This run uses the IHP SG13G2 PDK with a modified .lib file. The gates' delay, capacitance and power values were changed, so the results differ from those of the original IHP SG13G2. The other PDK files (.lef, .gds, wire RC) are unchanged.

$ cat src/rtl/lab2_proc_imem_drop_pkg.sv
// Shared constants, the instruction-memory response message and helpers for the
// imem response drop unit.
package lab2_proc_imem_drop_pkg;

  localparam int unsigned MAX_INFLIGHT_DEFAULT = 2;
  localparam int unsigned DEPTH_DEFAULT        = 2;
  localparam int unsigned INFLIGHT_W           = $clog2(MAX_INFLIGHT_DEFAULT + 1);

  typedef logic [INFLIGHT_W-1:0] inflight_t;

  typedef struct packed {
    logic [2:0]  typ;
    logic [7:0]  opaque;
    logic [1:0]  test;
    logic [1:0]  len;
    logic [31:0] data;
  } mem_resp_4B_t;

  function automatic logic [31:0] sat_inc32(input logic [31:0] v);
    return (v == '1) ? v : v + 32'd1;
  endfunction

endpackage

$ cat src/rtl/lab2_proc_imem_drop_fifo.sv
// Normal (non-bypass) p_depth x 32b queue with a synchronous flush; enq is only
// presented when not full, so a full queue never sees enq and deq together.
module lab2_proc_imem_drop_fifo
  import lab2_proc_imem_drop_pkg::*;
#(
  parameter int unsigned p_depth = DEPTH_DEFAULT
) (
  input  logic        clk,
  input  logic        reset,
  input  logic        flush,
  input  logic        enq_val,
  input  logic [31:0] enq_data,
  input  logic        deq_rdy,
  output logic        empty,
  output logic        full,
  output logic [31:0] deq_data
);

  localparam int unsigned PW = (p_depth > 1) ? $clog2(p_depth) : 1;
  localparam int unsigned CW = $clog2(p_depth + 1);
  localparam logic [PW-1:0] LAST_PTR = PW'(p_depth - 1);
  localparam logic [CW-1:0] FULL_CNT = CW'(p_depth);

  logic [31:0]   mem_q [p_depth];
  logic [31:0]   mem_d [p_depth];
  logic [PW-1:0] wr_ptr_q, wr_ptr_d;
  logic [PW-1:0] rd_ptr_q, rd_ptr_d;
  logic [CW-1:0] count_q, count_d;
  logic          do_enq, do_deq;

  assign empty    = (count_q == '0);
  assign full     = (count_q == FULL_CNT);
  assign deq_data = mem_q[rd_ptr_q];
  assign do_enq   = enq_val & ~full;
  assign do_deq   = deq_rdy & ~empty;

  // NOTE: every always_comb output gets a default first so no path can infer a latch.
  always_comb begin
    mem_d    = mem_q;
    wr_ptr_d = wr_ptr_q;
    rd_ptr_d = rd_ptr_q;
    count_d  = count_q + CW'(do_enq) - CW'(do_deq);
    if (do_enq) begin
      mem_d[wr_ptr_q] = enq_data;
      wr_ptr_d        = (wr_ptr_q == LAST_PTR) ? '0 : wr_ptr_q + PW'(1);
    end
    if (do_deq) begin
      rd_ptr_d = (rd_ptr_q == LAST_PTR) ? '0 : rd_ptr_q + PW'(1);
    end
    if (flush) begin
      wr_ptr_d = '0;
      rd_ptr_d = '0;
      count_d  = '0;
    end
  end

  // NOTE: sequential state uses non-blocking assignments so every flop samples pre-edge values.
  always_ff @(posedge clk or negedge reset) begin
    if (!reset) begin
      wr_ptr_q <= '0;
      rd_ptr_q <= '0;
      count_q  <= '0;
      // NOTE: storage is reset because the head entry drives resp_out_data, which must read 0 out of reset.
      for (int i = 0; i < int'(p_depth); i++) mem_q[i] <= '0;
    end else begin
      wr_ptr_q <= wr_ptr_d;
      rd_ptr_q <= rd_ptr_d;
      count_q  <= count_d;
      for (int i = 0; i < int'(p_depth); i++) mem_q[i] <= mem_d[i];
    end
  end

endmodule

$ cat src/rtl/lab2_proc_imem_resp_drop_unit.sv
// Drops imem responses belonging to squashed fetches and queues the survivors for D.
// Define LAB2_PROC_IMEM_DROP_STATS_EN to add saturating num_dropped/num_squashed counters.
module lab2_proc_imem_resp_drop_unit
  import lab2_proc_imem_drop_pkg::*;
#(
  parameter int unsigned p_max_inflight = MAX_INFLIGHT_DEFAULT,
  parameter int unsigned p_depth        = DEPTH_DEFAULT
) (
  input  logic         clk,
  input  logic         reset,
  input  logic         req_val,
  output logic         req_rdy,
  input  logic         squash,
  input  logic         resp_in_val,
  output logic         resp_in_rdy,
  input  mem_resp_4B_t resp_in_msg,
  output logic         resp_out_val,
  input  logic         resp_out_rdy,
  output logic [31:0]  resp_out_data,
  output logic [$clog2(p_max_inflight+1)-1:0] inflight
`ifdef LAB2_PROC_IMEM_DROP_STATS_EN
  ,
  output logic [31:0]  num_dropped,
  output logic [31:0]  num_squashed
`endif
);

  localparam int unsigned IW = $clog2(p_max_inflight + 1);
  localparam logic [IW-1:0] MAX_CNT = IW'(p_max_inflight);

  logic [IW-1:0] inflight_q, inflight_d;
  logic [IW-1:0] drop_cnt_q, drop_cnt_d;
  logic          drop_active, req_fire, resp_fire, discard, enq;
  logic          fifo_empty, fifo_full;
  logic          unused_msg_bits;

  assign unused_msg_bits = ^{resp_in_msg.typ, resp_in_msg.opaque, resp_in_msg.test, resp_in_msg.len};

  assign drop_active  = (drop_cnt_q != '0);
  assign resp_in_rdy  = drop_active | squash | ~fifo_full;
  assign resp_fire    = resp_in_val & resp_in_rdy;
  // A response retiring this cycle frees a slot for the request in the same cycle.
  assign req_rdy      = (inflight_q < MAX_CNT) | resp_fire;
  assign req_fire     = req_val & req_rdy;
  assign discard      = resp_fire & (drop_active | squash);
  assign enq          = resp_fire & ~discard;
  assign resp_out_val = ~fifo_empty & ~squash;
  assign inflight     = inflight_q;

  always_comb begin
    inflight_d = inflight_q;
    if (req_fire && !resp_fire) begin
      inflight_d = inflight_q + IW'(1);
    end else if (resp_fire && !req_fire && inflight_q != '0) begin
      inflight_d = inflight_q - IW'(1);
    end

    drop_cnt_d = drop_cnt_q;
    if (squash) begin
      // Everything older than the redirect is dropped, minus a response retiring now.
      drop_cnt_d = (resp_fire && inflight_q != '0) ? inflight_q - IW'(1) : inflight_q;
    end else if (discard) begin
      drop_cnt_d = drop_cnt_q - IW'(1);
    end
  end

  always_ff @(posedge clk or negedge reset) begin
    if (!reset) begin
      inflight_q <= '0;
      drop_cnt_q <= '0;
    end else begin
      inflight_q <= inflight_d;
      drop_cnt_q <= drop_cnt_d;
    end
  end

  lab2_proc_imem_drop_fifo #(
    .p_depth (p_depth)
  ) u_fifo (
    .clk      (clk),
    .reset    (reset),
    .flush    (squash),
    .enq_val  (enq),
    .enq_data (resp_in_msg.data),
    .deq_rdy  (resp_out_rdy & ~squash),
    .empty    (fifo_empty),
    .full     (fifo_full),
    .deq_data (resp_out_data)
  );

`ifdef LAB2_PROC_IMEM_DROP_STATS_EN
  logic [31:0] num_dropped_q, num_dropped_d;
  logic [31:0] num_squashed_q, num_squashed_d;

  always_comb begin
    num_dropped_d  = discard ? sat_inc32(num_dropped_q) : num_dropped_q;
    num_squashed_d = squash ? sat_inc32(num_squashed_q) : num_squashed_q;
  end

  always_ff @(posedge clk or negedge reset) begin
    if (!reset) begin
      num_dropped_q  <= '0;
      num_squashed_q <= '0;
    end else begin
      num_dropped_q  <= num_dropped_d;
      num_squashed_q <= num_squashed_d;
    end
  end

  assign num_dropped  = num_dropped_q;
  assign num_squashed = num_squashed_q;
`endif

  // A response with nothing outstanding means the memory side broke the protocol.
  resp_without_req_a : assert property (@(posedge clk) disable iff (!reset)
    !(resp_fire && inflight_q == '0));

endmodule

$ cat config.mk
export PLATFORM = ihp-sg13g2
export DESIGN_NAME = lab2_proc_imem_resp_drop_unit
export DESIGN_NICKNAME = d
export VERILOG_FILES = /design/src/rtl/lab2_proc_imem_drop_pkg.sv /design/src/rtl/lab2_proc_imem_drop_fifo.sv /design/src/rtl/lab2_proc_imem_resp_drop_unit.sv
export SDC_FILE = /design/constraint.sdc
export NUM_CORES = 1
export LEC_CHECK = 0
export BUFFER_PORTS_ARGS = -buffer_cell sg13g2_buf_2
export CORE_UTILIZATION = 43
export DETAILED_ROUTE_END_ITERATION = 8
export LIB_FILES = /design/modified/sg13g2_stdcell_typ_1p20V_25C.lib
export PLACE_DENSITY = 0.64
export SYNTH_ARGS = -nofsm -noshare
export SYNTH_HDL_FRONTEND = slang
export SYNTH_SLANG_ARGS = --single-unit
export TNS_END_PERCENT = 5
$ cat constraint.sdc
create_clock -name clk -period 1.1 [get_ports clk]
set_input_delay 0 -clock clk [delete_from_list [all_inputs] [get_ports clk]]
set_output_delay 0 -clock clk [all_outputs]
set_load 0.1 [all_outputs]
$ cat ihp-sg13g2_excerpts/config.mk
# Some lines of ihp-sg13g2/config.mk
# A value set with ?= is a default, which the design's own settings replace.
export DONT_USE_CELLS += \
sg13g2_lgcp_1 \
sg13g2_sighold \
sg13g2_slgcp_1 \
sg13g2_dfrbp_2
export IO_PLACER_V ?= Metal2
export IO_PLACER_H ?= Metal3
export MIN_ROUTING_LAYER    ?= Metal2
export MAX_ROUTING_LAYER    ?= Metal5
$ cat ihp-sg13g2_excerpts/tech.lef
# Some lines of ihp-sg13g2/lef/sg13g2_tech.lef
LAYER Metal1
  TYPE ROUTING ;
  DIRECTION HORIZONTAL ;
  PITCH 0.42 ;
  WIDTH 0.16 ;
END Metal1
LAYER Metal2
  TYPE ROUTING ;
  DIRECTION VERTICAL ;
  PITCH 0.48 ;
  WIDTH 0.20 ;
END Metal2
LAYER Metal3
  TYPE ROUTING ;
  DIRECTION HORIZONTAL ;
  PITCH 0.42 ;
  WIDTH 0.20 ;
END Metal3
LAYER Metal4
  TYPE ROUTING ;
  DIRECTION VERTICAL ;
  PITCH 0.48 ;
  WIDTH 0.20 ;
END Metal4
LAYER Metal5
  TYPE ROUTING ;
  DIRECTION HORIZONTAL ;
  PITCH 0.42 ;
  WIDTH 0.20 ;
END Metal5
# Some lines of ihp-sg13g2/lef/sg13g2_stdcell.lef
SITE CoreSite
  CLASS CORE ;
  SIZE 0.48 BY 3.78 ;
END CoreSite
$ cat ihp-sg13g2_excerpts/setRC.tcl
# Some lines of ihp-sg13g2/setRC.tcl
# kohm/um and pF/um, for estimates until the routed wires are extracted.
set_layer_rc -layer Metal2 -resistance 2.53519E-03 -capacitance 1.69121E-04
set_layer_rc -layer Metal3 -resistance 1.54329E-03 -capacitance 1.82832E-04
set_layer_rc -layer Metal4 -resistance 6.31424E-04 -capacitance 1.66454E-04
set_layer_rc -layer Metal5 -resistance 6.84051E-04 -capacitance 8.57431E-05
set_wire_rc -signal -resistance 2.07259E-03 -capacitance 1.73072E-04
set_wire_rc -clock -resistance 2.48603E-03 -capacitance 1.44812E-04
$ cat ihp-sg13g2_excerpts/modified/cells.lib
/* Modified .lib (not the original IHP SG13G2 values) */
/* An excerpt, not the whole library; the values are the modified ones that the flow read. Cells:
   for some kinds of gate, the type with the most instances after synthesis of run 1. Some cells of
   the worst setup path after synthesis of run 1 are included. Delay tables are given for some arcs
   of that path, cut to the rows and columns near its slews and loads. Where several tables fit an
   arc's edges, the slowest sets its delay; tables that set no delay on this path are left out.
   Further tables are examples, with their first few index points only. Everything else is left out.
   */
/* /design/modified/sg13g2_stdcell_typ_1p20V_25C.lib (modified) */
library (sg13g2_stdcell_typ_1p20V_25C) {
  delay_model : table_lookup;
  capacitive_load_unit (1,pf);
  leakage_power_unit : "1pW";
  time_unit : "1ns";
  voltage_unit : "1V";
  input_threshold_pct_fall : 50;
  input_threshold_pct_rise : 50;
  nom_voltage : 1.2;
  output_threshold_pct_fall : 50;
  output_threshold_pct_rise : 50;
  slew_lower_threshold_pct_fall : 20;
  slew_lower_threshold_pct_rise : 20;
  slew_upper_threshold_pct_fall : 80;
  slew_upper_threshold_pct_rise : 80;
  power_lut_template (POWER_7x7ds1) {
    variable_1 : input_transition_time;
    variable_2 : total_output_net_capacitance;
  }
  lu_table_template (TIMING_DELAY_7x7ds1) {
    variable_1 : input_net_transition;
    variable_2 : total_output_net_capacitance;
  }
  power_lut_template (passive_POWER_7x1ds1) {
    variable_1 : input_transition_time;
  }
  cell (sg13g2_a21oi_1) {
    area : 9.072;
    cell_leakage_power : 167.136;
    pin (Y) {
      direction : "output";
      function : "!((A1*A2)+B1)";
      max_capacitance : 0.3;
      timing () {
        related_pin : "A2";
        timing_sense : negative_unate;
        timing_type : combinational;
        cell_fall (TIMING_DELAY_7x7ds1) {
          index_1 ("0.0966, 0.174");
          index_2 ("0.001, 0.0234");
          values ( \
            "0.0616464, 0.149246", \
            "0.0777375, 0.176735" \
          );
        }
      }
    }
    pin (A1) {
      direction : "input";
      capacitance : 0.00385782;
      rise_capacitance : 0.00382198;
      fall_capacitance : 0.00389366;
    }
    pin (A2) {
      direction : "input";
      capacitance : 0.00390335;
      rise_capacitance : 0.00396265;
      fall_capacitance : 0.00384404;
    }
    pin (B1) {
      direction : "input";
      capacitance : 0.00368421;
      rise_capacitance : 0.00377446;
      fall_capacitance : 0.00359397;
    }
  }
  cell (sg13g2_a22oi_1) {
    area : 10.8486;
    pin (Y) {
      direction : "output";
      function : "!((A1*A2)+(B1*B2))";
      max_capacitance : 0.3;
      timing () {
        related_pin : "B1";
        timing_sense : negative_unate;
        timing_type : combinational;
        when : "(A1 * !A2)";
        cell_rise (TIMING_DELAY_7x7ds1) {
          index_1 ("0.3294, 0.6408");
          index_2 ("0.001, 0.0234");
          values ( \
            "0.11679, 0.272946", \
            "0.150417, 0.353792" \
          );
        }
      }
    }
    pin (A1) {
      direction : "input";
      capacitance : 0.00397262;
      rise_capacitance : 0.00394313;
      fall_capacitance : 0.00400211;
    }
    pin (A2) {
      direction : "input";
      capacitance : 0.00396248;
      rise_capacitance : 0.00402824;
      fall_capacitance : 0.00389674;
    }
    pin (B1) {
      direction : "input";
      capacitance : 0.00388847;
      rise_capacitance : 0.00406406;
      fall_capacitance : 0.0037129;
    }
    pin (B2) {
      direction : "input";
      capacitance : 0.0038597;
      rise_capacitance : 0.00394085;
      fall_capacitance : 0.00377856;
    }
  }
  cell (sg13g2_and3_1) {
    area : 12.7008;
    cell_leakage_power : 309.457;
    pin (X) {
      direction : "output";
      function : "(A*B*C)";
      max_capacitance : 0.3;
      timing () {
        related_pin : "A";
        timing_sense : positive_unate;
        timing_type : combinational;
        cell_rise (TIMING_DELAY_7x7ds1) {
          index_1 ("0.0186, 0.0966, 0.174");
          index_2 ("0.001, 0.0234, 0.039");
          values ( \
            "0.0836074, 0.153922, 0.194808", \
            "0.113181, 0.183971, 0.225124", \
            "0.13471, 0.206927, 0.248101" \
          );
        }
      }
    }
    pin (A) {
      direction : "input";
      capacitance : 0.00319501;
      rise_capacitance : 0.00318604;
      fall_capacitance : 0.00320397;
    }
    pin (B) {
      direction : "input";
      capacitance : 0.00316816;
      rise_capacitance : 0.00322123;
      fall_capacitance : 0.00311509;
    }
    pin (C) {
      direction : "input";
      capacitance : 0.00317832;
      rise_capacitance : 0.00324653;
      fall_capacitance : 0.00311012;
    }
  }
  cell (sg13g2_buf_8) {
    area : 23.5872;
    cell_leakage_power : 1447.72;
    pin (X) {
      direction : "output";
      function : "A";
      max_capacitance : 2.4;
      timing () {
        related_pin : "A";
        timing_sense : positive_unate;
        timing_type : combinational;
        cell_rise (TIMING_DELAY_7x7ds1) {
          index_1 ("0.0186, 0.0966, 0.174");
          index_2 ("0.001, 0.1872");
          values ( \
            "0.049166, 0.113266", \
            "0.0824371, 0.147572", \
            "0.104083, 0.170945" \
          );
        }
      }
      internal_power () {
        related_pin : "A";
        rise_power (POWER_7x7ds1) {
          index_1 ("0.0186, 0.0966");
          index_2 ("0.001, 0.1872");
          values ( \
            "0.0232508, 0.0259099", \
            "0.0227928, 0.0246328" \
          );
        }
      }
    }
    pin (A) {
      direction : "input";
      capacitance : 0.00976499;
      rise_capacitance : 0.00992809;
      fall_capacitance : 0.0096019;
    }
  }
  cell (sg13g2_dfrbpq_1) {
    area : 48.9888;
    cell_leakage_power : 495.201;
    pin (Q) {
      direction : "output";
      function : "IQ";
      max_capacitance : 0.3;
      timing () {
        related_pin : "CLK";
        timing_sense : non_unate;
        timing_type : rising_edge;
        cell_rise (TIMING_DELAY_7x7ds1) {
          index_1 ("0.0186, 0.0966, 0.174");
          index_2 ("0.001, 0.0234, 0.039");
          values ( \
            "0.156312, 0.221556, 0.264872", \
            "0.193883, 0.259702, 0.303134", \
            "0.219552, 0.28525, 0.328671" \
          );
        }
      }
    }
    pin (CLK) {
      direction : "input";
      capacitance : 0.00312974;
      rise_capacitance : 0.00335537;
      fall_capacitance : 0.0028665;
      internal_power () {
        rise_power (passive_POWER_7x1ds1) {
          index_1 ("0.0186, 0.0966");
          values ( \
            "0.00718042, 0.00692933" \
          );
        }
      }
    }
    pin (D) {
      direction : "input";
      capacitance : 0.00160417;
      rise_capacitance : 0.00159277;
      fall_capacitance : 0.00161558;
    }
    pin (RESET_B) {
      direction : "input";
      capacitance : 0.00574793;
      rise_capacitance : 0.00575915;
      fall_capacitance : 0.00573857;
    }
    ff (IQ,IQN) {
      clear : "RESET_B'";
      clocked_on : "CLK";
      next_state : "D";
    }
  }
  cell (sg13g2_inv_1) {
    area : 5.4432;
    cell_leakage_power : 120.336;
    pin (Y) {
      direction : "output";
      function : "!(A)";
      max_capacitance : 0.3;
      timing () {
        related_pin : "A";
        timing_sense : negative_unate;
        timing_type : combinational;
        cell_rise (TIMING_DELAY_7x7ds1) {
          index_1 ("0.0186, 0.0966");
          index_2 ("0.001, 0.0234");
          values ( \
            "0.0187139, 0.0772562", \
            "0.0362484, 0.115915" \
          );
        }
      }
    }
    pin (A) {
      direction : "input";
      capacitance : 0.00266673;
      rise_capacitance : 0.00271486;
      fall_capacitance : 0.00261861;
    }
  }
  cell (sg13g2_mux2_1) {
    area : 18.144;
    cell_leakage_power : 347.338;
    pin (X) {
      direction : "output";
      function : "(!S*A0)+(S*A1)";
      max_capacitance : 0.3;
      timing () {
        related_pin : "A0";
        timing_sense : positive_unate;
        timing_type : combinational;
        cell_rise (TIMING_DELAY_7x7ds1) {
          index_1 ("0.0186, 0.0966");
          index_2 ("0.001, 0.0234, 0.039");
          values ( \
            "0.104202, 0.197346, 0.255893", \
            "0.151042, 0.244625, 0.3033" \
          );
        }
      }
      internal_power () {
        related_pin : "S";
        rise_power (POWER_7x7ds1) {
          index_1 ("0.0186, 0.0966, 0.174");
          index_2 ("0.001, 0.0234");
          values ( \
            "0.00907677, 0.00945737", \
            "0.00898543, 0.00934673", \
            "0.00895423, 0.00924473" \
          );
        }
      }
    }
    pin (A0) {
      direction : "input";
      capacitance : 0.00350349;
      rise_capacitance : 0.00355699;
      fall_capacitance : 0.00344998;
    }
    pin (A1) {
      direction : "input";
      capacitance : 0.00363461;
      rise_capacitance : 0.00368789;
      fall_capacitance : 0.00358132;
    }
    pin (S) {
      direction : "input";
      capacitance : 0.00636339;
      rise_capacitance : 0.0064217;
      fall_capacitance : 0.00630508;
    }
  }
  cell (sg13g2_nand2_1) {
    area : 7.2576;
    cell_leakage_power : 90.9951;
    pin (Y) {
      direction : "output";
      function : "!(A*B)";
      max_capacitance : 0.3;
      timing () {
        related_pin : "A";
        timing_sense : negative_unate;
        timing_type : combinational;
        cell_fall (TIMING_DELAY_7x7ds1) {
          index_1 ("0.0966, 0.174");
          index_2 ("0.039, 0.0648, 0.108");
          values ( \
            "0.246289, 0.359075, 0.547761", \
            "0.289103, 0.403828, 0.592577" \
          );
        }
      }
    }
    pin (A) {
      direction : "input";
      capacitance : 0.00259734;
      rise_capacitance : 0.00263488;
      fall_capacitance : 0.0025598;
    }
    pin (B) {
      direction : "input";
      capacitance : 0.00268031;
      rise_capacitance : 0.00278643;
      fall_capacitance : 0.00257418;
    }
  }
  cell (sg13g2_nor2_1) {
    area : 7.2576;
    cell_leakage_power : 150.921;
    pin (Y) {
      direction : "output";
      function : "!(A+B)";
      max_capacitance : 0.3;
    }
    pin (A) {
      direction : "input";
      capacitance : 0.00364882;
      rise_capacitance : 0.00361462;
      fall_capacitance : 0.00368302;
    }
    pin (B) {
      direction : "input";
      capacitance : 0.00350287;
      rise_capacitance : 0.00359132;
      fall_capacitance : 0.00341441;
    }
  }
  cell (sg13g2_nor2b_1) {
    area : 9.072;
    pin (Y) {
      direction : "output";
      function : "!(A+!B_N)";
      max_capacitance : 0.3;
      timing () {
        related_pin : "B_N";
        timing_sense : positive_unate;
        timing_type : combinational;
        cell_rise (TIMING_DELAY_7x7ds1) {
          index_1 ("0.0186, 0.0966");
          index_2 ("0.001, 0.0234");
          values ( \
            "0.061107, 0.172719", \
            "0.0896146, 0.201437" \
          );
        }
      }
    }
    pin (A) {
      direction : "input";
      capacitance : 0.00350818;
      rise_capacitance : 0.00359686;
      fall_capacitance : 0.0034195;
    }
    pin (B_N) {
      direction : "input";
      capacitance : 0.00271912;
      rise_capacitance : 0.00275536;
      fall_capacitance : 0.00268289;
    }
  }
  cell (sg13g2_o21ai_1) {
    area : 9.072;
    cell_leakage_power : 153.234;
    pin (Y) {
      direction : "output";
      function : "!((A1+A2)*B1)";
      max_capacitance : 0.3;
      timing () {
        related_pin : "A1";
        timing_sense : negative_unate;
        timing_type : combinational;
        cell_rise (TIMING_DELAY_7x7ds1) {
          index_1 ("0.0186, 0.0966, 0.174");
          index_2 ("0.001, 0.0234, 0.039");
          values ( \
            "0.0802098, 0.268352, 0.397181", \
            "0.114418, 0.307238, 0.436406", \
            "0.136661, 0.340518, 0.470159" \
          );
        }
      }
    }
    pin (A1) {
      direction : "input";
      capacitance : 0.00330412;
      rise_capacitance : 0.0033949;
      fall_capacitance : 0.00321334;
    }
    pin (A2) {
      direction : "input";
      capacitance : 0.00327379;
      rise_capacitance : 0.00345699;
      fall_capacitance : 0.00309059;
    }
    pin (B1) {
      direction : "input";
      capacitance : 0.00314544;
      rise_capacitance : 0.00323363;
      fall_capacitance : 0.00305725;
    }
  }
  cell (sg13g2_xnor2_1) {
    area : 14.5152;
    cell_leakage_power : 200.61;
    pin (Y) {
      direction : "output";
      function : "!(A^B)";
      max_capacitance : 0.3;
      timing () {
        related_pin : "A";
        timing_sense : non_unate;
        timing_type : combinational;
        cell_rise (TIMING_DELAY_7x7ds1) {
          index_1 ("0.0186, 0.0966, 0.174");
          index_2 ("0.001, 0.0234");
          values ( \
            "0.0505884, 0.173366", \
            "0.0762022, 0.203282", \
            "0.0921139, 0.229121" \
          );
        }
      }
    }
    pin (A) {
      direction : "input";
      capacitance : 0.00697102;
      rise_capacitance : 0.00701218;
      fall_capacitance : 0.00692986;
    }
    pin (B) {
      direction : "input";
      capacitance : 0.0063095;
      rise_capacitance : 0.00633592;
      fall_capacitance : 0.00628309;
    }
  }
}
(results with the modified .lib)
==> Cells and area after synthesis of run 1, for the excerpt's cell types <==
{ "synth_cell_usage": {"columns": ["lib_cell", "n", "area_um2"], "rows": [
  ["mux2_1", 98, 1778.1],
  ["dfrbpq_1", 72, 3527.2],
  ["buf_8", 6, 141.5],
  ["a21oi_1", 6, 54.4],
  ["nand2_1", 6, 43.5],
  ["nor2_1", 6, 43.5],
  ["inv_1", 5, 27.2],
  ["o21ai_1", 4, 36.3],
  ["a22oi_1", 3, 32.5],
  ["nor2b_1", 3, 27.2],
  ["xnor2_1", 2, 29.0],
  ["and3_1", 1, 12.7],
  ["types not in the excerpt (10)", 19, 192.3],
  ["all cells", 231, 5945.7]
]} }

==> Slew, load and delay along the worst setup path after synthesis of run 1 <==
OpenSTA, ideal clock, no wires.
{ "synth_launch": {"path_type": "reg-to-reg", "launch_clk_at_ns": 0.0000} }
{ "synth_path_arcs": {"columns": ["lib_cell", "pins", "edge_in_out", "in_slew_ns", "load_cap_pF", "cell_delay_ns", "t_out_ns"], "rows": [
  ["dfrbpq_1", "CLK to Q", "rise to rise", 0.0000, 0.0202, 0.2032, 0.2032],
  ["nor2b_1", "B_N to Y", "rise to rise", 0.0910, 0.0171, 0.1680, 0.3713],
  ["nand2_1", "A to Y", "rise to fall", 0.1367, 0.1037, 0.5522, 0.9235],
  ["a22oi_1", "B1 to Y", "fall to rise", 0.6187, 0.0040, 0.1745, 1.0980],
  ["a21oi_1", "A2 to Y", "rise to fall", 0.1395, 0.0016, 0.0732, 1.1711]
]} }
{ "synth_path_end": {"arrival_ns": 1.1711, "required_ns": 0.9741, "path_slack_ns": -0.1970} }

(results with the modified .lib)
==> results of run 1 <==
## metrics by stage
| stage | cells | setup slack, ns | hold WS [ns] | TNS [ns] |
|---|---|---|---|---|
| 3_5_place_dp | 331 | -0.00142 | 0.176 | -0.00142 |
| 2_1_floorplan | 231 | -0.117 | 0.0736 | -0.117 |
| 5_1_grt | 399 | -0.0352 | 0.177 | -0.355 |
| 6_report | 399 | 0.0399 | 0.188 | 0 |
| 3_3_place_gp | 331 | 0.00174 | 0.176 | 0 |
| 4_1_cts | 394 | -0.0264 | 0.179 | -0.244 |
## state kept, by name (all words and copies together), names as in the netlist
register	flops
drop_cnt_q	2
inflight	2
u_fifo.count_q	2
u_fifo.mem_q	64
u_fifo.rd_ptr_q	1
u_fifo.wr_ptr_q	1
## cell usage after synthesis (all sizes together)
cell,count,share of area [%]
nor2b,3,0.46
a21oi,6,0.92
nand3,2,0.31
and2,1,0.15
nand2b,2,0.31
nor4,2,0.37
xnor2,2,0.49
nor2,6,0.73
o21ai,4,0.61
a22oi,3,0.55
nand2,6,0.73
and3,1,0.21
a21o,1,0.21
buf,13,3.5
inv,5,0.46
nor3,3,0.58
mux2,98,30
dfrbpq,72,59
nand3b,1,0.21
## what timing repair did
action	in CTS	in global routing
endpoints found under the hold margin	75	0
setup endpoints to repair	38	91
pin swaps	1	2
gates resized for setup	38	19
hold buffers	38	0
setup buffers	0	5
## logic make-up (layout without fill, tap and decap cells)
family | after synthesis | count (layout) | synth area share, %
buf+inv | 18 | 186 | 3.94
mux | 98 | 98 | 29.9
compound gates | 14 | 14 | 2.29
simple gates | 27 | 27 | 4.06
xor+xnor | 2 | 2 | 0.488
flops | 72 | 72 | 59.3
## worst min-delay path by stage
stage                     start             to  slack (ns)  cells past startpoint
global placement    resp_in_val  drop_cnt_q[1]        0.18                      2
CTS                      squash  drop_cnt_q[0]        0.18                      3
global route             squash  drop_cnt_q[0]        0.18                      3
finish                   squash  drop_cnt_q[0]        0.19                      3
floorplan           resp_in_val  drop_cnt_q[1]        0.07                      1
detailed placement  resp_in_val  drop_cnt_q[1]        0.18                      2
## power groups by stage
stage          clock network, mW  logic (mW)  registers (mW)
6_report                    1.55        5.39            3.80
5_1_grt                     1.70        5.60            3.91
4_1_cts                     1.58        5.40            3.81
3_5_place_dp                   0        5.19            3.82
3_3_place_gp                   0        5.14            3.80
2_1_floorplan                  0        3.36            3.78
## final cells by class
cell class | count | area share, %
flip-flops and latches | 72 | 39.1
clock buffers | 25 | 5.14
multi-input cells | 141 | 24.8
inverters | 5 | 0.301
repair buffers | 156 | 30.7
## per-layer routing
| layer | vias to the layer above | track usage [%] | wire (µm) | share of wire, % |
|---|---|---|---|---|
| Metal3 | 2 | 10.6 | 4840 | 45 |
| Metal5 | - | 0 | 0 | 0 |
| Metal1 | 1217 | - | - | - |
| Metal2 | 974 | 16.4 | 5970 | 55 |
| Metal4 | 0 | 0 | 2 | 0.018 |
## tightest hold or removal path: cells and delay by family
family                 cells  cell delay [ns]
AO/OA/AOI/OAI              1             0.06
buffers and inverters      2             0.40
==> flow_summary.toml, run 1 <==
[timing]
fin_crit_ns = 1.06
period_share_pct = 96.4
slew_viol_final = 0
max_freq_ghz = 0.943
drv_fanout = 1
finClkSkew_ns = 0.00302
slew_headroom_pct = 91.1
worst_pin_slew_ns = 0.223
final_hold_viol_count = 0
finalSetupViolations = 0
rsz0062_at_grt = "true"

[routing]
dr_total_vias = 2193
wire_per_inst_um = 27.1
drtIter0Drc = 77
drc_errors = 0
ant_nets = 0
dr.pass1.iters = 3
viasPerCell = 5.50
wl_mm = 10.8

[critical_path]
reg2reg_slack_ns = 0.04
critical-path-slowest-cell = "dfrbpq_2"
crit_path_cell_trace = "nor3_2 > and2_2 > nand3b_1 > buf_4 > buf_4 > mux2_1"
cp-end-kind = "flop"
cp-start-kind = "flop"
startpoint = "drop_cnt_q[1]"
crit_top_cell = "buf_4"
worstPathMaxFanout = 7
timing.rr.end = "u_fifo.mem_q[54]"
slowest_delay_ns = 0.19
critPathKind = "flop to flop"
required_ns = 1.29
path_buf_inv = 2
arrival_ns = 1.25
cpLargestDelayFamily = "simple AND/OR/NAND/NOR gates"
r2r.worst_path.cells = 6
reg2reg_from = "drop_cnt_q[1]"
worstSetupPathDepth = 6
endpoint = "u_fifo.mem_q[54]"

[cts]
htree_levels = 4
cts_tree = "done"
cts.sinks = 72
cts_root_buffer = "buf_4"
cts_buffers = 17
clock_latency_ns = 0.31
clockBufferDepth = 2
path_clk_slew_ns = 0.03

[cells_and_area]
area_delta_synth_final_pct = 52.0
fin_area_um2 = 9040
mostFrequentLayoutCells = "mux2_1, dfrbpq_1, buf_2"
final_util_pct = 68.0
layout-drive-gt1-share_pct = 37.6
seqCellArea_um2 = 3530
nets = 446
fillers = 580
layout_commonest_cell = "mux2_1"
antennaDiodeCount = 0
multi_input_area_um2 = 2240

[pwr]
powerDensity_nw_per_um2 = 1190
power_frac_comb_pct = 50.2
p_sw_mw = 4.38
cellLeakagePower_nw = 487
pwr-share-clk_pct = 14.4
cell_internal_pwr_mw = 6.36
vdd_drop_max_uv = 10700
p_sw_share_pct = 40.8
total_power_mw = 10.7
pwr-share-seq_pct = 35.4

[placement]
io_buffers = 74
dpl-instance-area_um2 = 7660
place_hpwl_mm = 8.10
place.gp.congestion = 0.500

[synthesis]
synth.avg_cell_area_um2 = 25.7
synth_warnings = 1
syn_nets = 284
ys_seq_area_share_pct = 59.3
synth-seq-cells = 72
syn_inst = 231
yosysUniqueCellTypes = 22
synth_area_um2 = 5950

[floorplan]
ioPinCount = 90
num_rows = 30
dieArea_um2 = 23300
die_w_um = 153
coreArea_um2 = 13300
fp.dieH_um = 153
start_util_pct = 44.8
tapCellCount = 0

[global_route]
grt_pass1_vias = 2586
grt_usage_pct = 6.57
grt_max_degree = 17
globalRouteOverflowTotal = 0
antenna_found_initial = 0
grt_first_pass_wirelength_mm = 17.0

[hold_path]
min_path_type = "input pin to flop"

[run_status]
violations = "max-fanout violations"
run_status = "complete, but fails checks"

[job]
maxCapViolations = 0
Power figures use the tool's default switching activity.
==> run 2, diff against run 1 <==
- SETUP_SLACK_MARGIN: unset -> 0.4
- clock period: 1.1 -> 1 ns (I/O delays scaled with it)
(results with the modified .lib)
==> run 2 against run 1 <==
The flow finishes with violations (max-fanout violations, negative setup slack). First-iteration DRC count up 22%. Core utilization up 0.74 points. Non-clock buffer count unchanged. Setup slack worse by 0.11 ns. Count of clock-buffer cells in the layout up 7. Total power up 11%. Sequential power up 11%.
==> flow_summary.toml, run 2 (synthesis results as in run 1) <==
[timing]
finalSetupViolations = 65
slew_viol_final = 0
finClkSkew_ns = 0.00477
period_share_pct = 107
fin_ws_ns = -0.0709
final_hold_viol_count = 0
rsz0062_at_grt = "true"
max_freq_ghz = 0.934
fin_crit_ns = 1.07
slew_headroom_pct = 92.6
worst_pin_slew_ns = 0.185
drv_fanout = 1

[cells_and_area]
multi_input_area_um2 = 2260
layout_commonest_cell = "mux2_1"
top_register = "u_fifo.mem_q"
layout-drive-gt1-share_pct = 41.6
nets = 446
mostFrequentLayoutCells = "mux2_1, dfrbpq_1, buf_2"
fin_area_um2 = 9130
largest_reg_flops = 64
fillers = 563
antennaDiodeCount = 0
area_delta_synth_final_pct = 53.6
seqCellArea_um2 = 3540

[pwr]
vdd_drop_max_uv = 19400
cellLeakagePower_nw = 490
powerDensity_nw_per_um2 = 1300

[global_route]
antenna_found_initial = 0
grt_pass1_vias = 2660
grt_max_degree = 17
grt_usage_pct = 6.82
grt_first_pass_wirelength_mm = 17.8
globalRouteOverflowTotal = 0

[run_status]
run_status = "complete, but fails checks"
violations = "max-fanout violations, negative setup slack"

[placement]
place.gp.congestion = 0.500
io_buffers = 74
dp_slack_ns = -0.0221
place_hpwl_mm = 7.93
dpl-instance-area_um2 = 7540

[critical_path]
critPathKind = "flop to output pin"
worstPathMaxFanout = 8
required_ns = 1.00
slowest_delay_ns = 0.28
crit_path_cell_trace = "buf_8 > mux2_2 > buf_16"
arrival_ns = 1.07
path_buf_inv = 2
critical-path-slowest-cell = "mux2_2"
cpLargestDelayFamily = "multiplexers"
cp-start-kind = "flop"
cp-end-kind = "output pin"

[floorplan]
start_util_pct = 44.8
num_rows = 30
tapCellCount = 0
die_w_um = 153
dieArea_um2 = 23300
ioPinCount = 90
fp.dieH_um = 153
coreArea_um2 = 13300

[cts]
cts.sinks = 72
path_clk_slew_ns = 0.03
htree_levels = 4
cts_buffers = 17
clock_latency_ns = 0.31
cts_tree = "done"
clockBufferDepth = 2
cts_root_buffer = "buf_4"

[routing]
wire_per_inst_um = 27.2
ant_nets = 0
dr_total_vias = 2286
wl_mm = 11.1
dr.pass1.iters = 4
viasPerCell = 5.63
drc_errors = 0
drtIter0Drc = 94

[hold_path]
min_path_type = "input pin to flop"

[job]
maxCapViolations = 0
## run 2: final timing paths
check / endpoint / slack (ns) / cells past startpoint / startpoint
max: resp_out_data[15] / -0.07 / 3 / u_fifo.rd_ptr_q
min: u_fifo.rd_ptr_q / 0.007 / 3 / squash
max reg2reg: u_fifo.mem_q[52] / -0.02 / 6 / drop_cnt_q[1]
min reg2reg: inflight[1] / 0.34 / 2 / inflight[0]
max in group asynchronous: u_fifo.mem_q[53] / 0.68 / 2 / reset
min in group asynchronous: u_fifo.mem_q[33] / 0.04 / 2 / reset
## run 2: area by class of cell
cell class                      count  area share, %
Inverter                            5          0.358
Sequential cell                    72           38.7
Timing Repair Buffer              156           30.5
Multi-Input combinational cell    141           24.8
Clock buffer                       32           5.64
## run 2: routing by layer
layer	GRT usage, %	wire, µm	up-vias
Metal3	10.7	4840	18
Metal5	0	11	-
Metal4	0	50	4
Metal1	-	-	1224
Metal2	17.4	6150	1040
## run 2: through the flow
stage | TNS [ns] | utilization, % | instances | total power, mW | hold slack (ns)
floorplan | 0 | - | 231 | 8.01 | 0.0736
global placement | -0.374 | 56.7 | 334 | 9.56 | 0.168
detailed placement | -0.326 | 56.7 | 334 | 9.61 | 0.175
CTS | -3.06 | 68.6 | 405 | 12.0 | 0.00271
global route | -7.02 | 68.8 | 406 | 12.4 | 0.0247
finish | -1.99 | 68.8 | 406 | 11.9 | 0.00740
## run 2: worst min-delay path, delay by kind of cell
kind,cells,cell delay [ns]
buffers and inverters,2,0.21
AND/OR/NAND/NOR,1,0.06
## run 2: where the power goes
group	switching, mW	total, mW	internal (mW)
Clock	0.866	1.77	0.904
Combinational	3.46	5.91	2.45
Sequential	0.517	4.20	3.68
## run 2: what timing repair did
action / 4_1_cts / 5_1_grt
hold endpoints to repair: 71 / 0
hold buffers: 38 / 0
endpoints found under the setup margin: 109 / 109
gates resized for setup: 68 / 3
setup buffers: 1 / 1
pin swaps: 7 / 7
==> run 3, diff against run 2 <==
- BUFFER_PORTS_ARGS: -buffer_cell sg13g2_buf_2 -> unset
- DONT_BUFFER_PORTS: unset -> 1
- MAX_ROUTING_LAYER: unset -> Metal4
- PLACE_DENSITY: 0.64 -> 0.56
(results with the modified .lib)
==> run 3 against run 2 <==
The flow finishes with violations (negative hold slack, max-fanout violations, negative setup slack). Sequential share of layout area increased by 3.5 points. Die area unchanged. Cell count decreased by 13%. Largest power group unchanged. First-iteration DRC count increased by 16%. Largest cell class unchanged. Via count decreased by 8.2%. Cell area decreased by 8.3%. Sequential power about the same. Critical path type is now flop to flop.
==> flow_summary.toml, run 3 (synthesis results as in run 1) <==
[cts]
clock_latency_ns = 0.30
cts_root_buffer = "buf_4"
cts.sinks = 72
cts_tree = "done"
cts-hold-fix-buffers = 35
htree_levels = 4
cts_buffers = 17
path_clk_slew_ns = 0.03
clockBufferDepth = 2

[critical_path]
reg2reg_slack_ns = -0.04
critPathKind = "flop to flop"
arrival_ns = 1.21
reg2reg_from = "drop_cnt_q[1]"
cp-end-kind = "flop"
worstPathMaxFanout = 6
required_ns = 1.17
slowest_delay_ns = 0.19
crit_path_cell_trace = "nor3_2 > and2_2 > nand3_1 > buf_4 > buf_8 > mux2_1"
timing.rr.end = "u_fifo.mem_q[20]"
cp-start-kind = "flop"
critical-path-slowest-cell = "dfrbpq_2"
r2r.worst_path.cells = 6

[floorplan]
die_w_um = 153
dieArea_um2 = 23300
start_util_pct = 44.8
coreArea_um2 = 13300
ioPinCount = 90
tapCellCount = 0
fp.dieH_um = 153
num_rows = 30

[cells_and_area]
multi_input_area_um2 = 2260
largest_reg_flops = 64
mostFrequentLayoutCells = "mux2_1, dfrbpq_1, buf_8"
layout-drive-gt1-share_pct = 36.2
area_delta_synth_final_pct = 40.8
seqCellArea_um2 = 3540
layout_commonest_cell = "mux2_1"
nets = 394
fillers = 607
antennaDiodeCount = 0
top_register = "u_fifo.mem_q"

[timing]
slew_headroom_pct = 85.3
slew_viol_final = 0
fin_crit_ns = 1.04
whs_ns = -0.217
rsz0062_at_grt = "true"
setup_tns_ns = -0.917
final_hold_viol_count = 75
drv_fanout = 1
period_share_pct = 104
worst_pin_slew_ns = 0.368
max_freq_ghz = 0.965
finalSetupViolations = 72
fin_ws_ns = -0.0368
finClkSkew_ns = 0.00848

[routing]
dr_total_vias = 2098
wl_metal2_mm = 6.29
metal4WireLength_um = 55
ant_nets = 0
drtIter0Drc = 109
wire_per_inst_um = 30.4
dr.max_layer_used = "Metal4"
viasPerCell = 5.93
wl_mm = 10.8
drc_errors = 0
dr.pass1.iters = 4
wl_metal3_mm = 4.41

[pwr]
total_power_mw = 11.3
vdd_drop_max_uv = 15800
p_sw_share_pct = 41.3
pwr-share-clk_pct = 15.7
cellLeakagePower_nw = 505
power_frac_comb_pct = 47.2
cell_internal_pwr_mw = 6.64
powerDensity_nw_per_um2 = 1350
pwr-share-seq_pct = 37.2
p_sw_mw = 4.67

[hold_path]
min_path_type = "input pin to flop"
whs_path_depth = 1
hp-start = "resp_in_val"
holdPathEnd = "drop_cnt_q[1]"

[job]
maxCapViolations = 0

[placement]
place_hpwl_mm = 7.64
io_buffers = 0
place.gp.congestion = 0.614

[global_route]
antenna_found_initial = 0
globalRouteOverflowTotal = 0
grt_max_degree = 73
grt_usage_pct = 9.00
grt_first_pass_wirelength_mm = 16.9
grt_pass1_vias = 2389

[run_status]
run_status = "complete, but fails checks"
violations = "negative hold slack, max-fanout violations, negative setup slack"
[run 3: cell count changes in the layout (fill, tap and decap cells not counted), sizes merged]
cell,delta
dlygate4sd3,-3
buf,-49
[run 3: power groups by stage]
stage / Clock, mW / Sequential [mW] / Combinational (mW)
2_1_floorplan: 0 / 4.17 / 3.84
3_3_place_gp: 0 / 4.14 / 5.00
3_5_place_dp: 0 / 4.22 / 5.05
4_1_cts: 1.81 / 4.22 / 5.39
5_1_grt: 1.94 / 4.32 / 5.56
6_report: 1.77 / 4.20 / 5.33
[run 3: how the worst max path moves through the flow]
stage             startpoint               end  slack (ns)  depth (start not counted)
4_1_cts        drop_cnt_q[1]   u_fifo.mem_q[0]       -0.07                          6
6_report       drop_cnt_q[1]  u_fifo.mem_q[20]       -0.04                          6
3_5_place_dp   drop_cnt_q[1]  u_fifo.mem_q[20]       -0.07                          6
3_3_place_gp   drop_cnt_q[1]  u_fifo.mem_q[54]       -0.01                          6
2_1_floorplan  drop_cnt_q[1]  u_fifo.mem_q[63]       0.007                          6
5_1_grt        drop_cnt_q[1]  u_fifo.mem_q[20]        -0.1                          6
[run 3: final cells by class]
class	instances	share of cell area (%)
Multi-Input combinational cell	141	27.0
Sequential cell	72	42.3
Timing Repair Buffer	104	24.2
Clock buffer	32	6.15
Inverter	5	0.390
[run 3: timing repair]
item                       CTS  global route
setup buffers                1             5
pin swaps                    6             6
hold endpoints to repair   143            75
gates resized for setup     42             9
setup endpoints to repair  109           109
[run 3: per-layer routing]
| metal | track usage [%] | vias up |
|---|---|---|
| Metal5 | - | - |
| Metal4 | 0 | 0 |
| Metal2 | 17.3 | 972 |
| Metal1 | - | 1112 |
| Metal3 | 9.52 | 14 |
[run 3: worst max-delay path: cells and delay by family (launching register included)]
kind,cells,cell delay (ns)
simple gates,3,0.34
buf+inv,2,0.20
flops,1,0.19
mux,1,0.18
[run 3: per-stage QoR]
stage	setup WS [ns]	cell area (µm²)	std cells	hold slack, ns	utilization (%)
after detailed placement	-0.0730	6860	280	0.0612	51.7
after global placement	-0.0124	6860	280	0.0571	51.7
after global routing	-0.0991	8370	354	-0.237	63.0
final	-0.0368	8370	354	-0.217	63.0
after CTS	-0.0736	8290	348	-0.233	62.4
after floorplan	0.00708	6070	231	0.0736	-
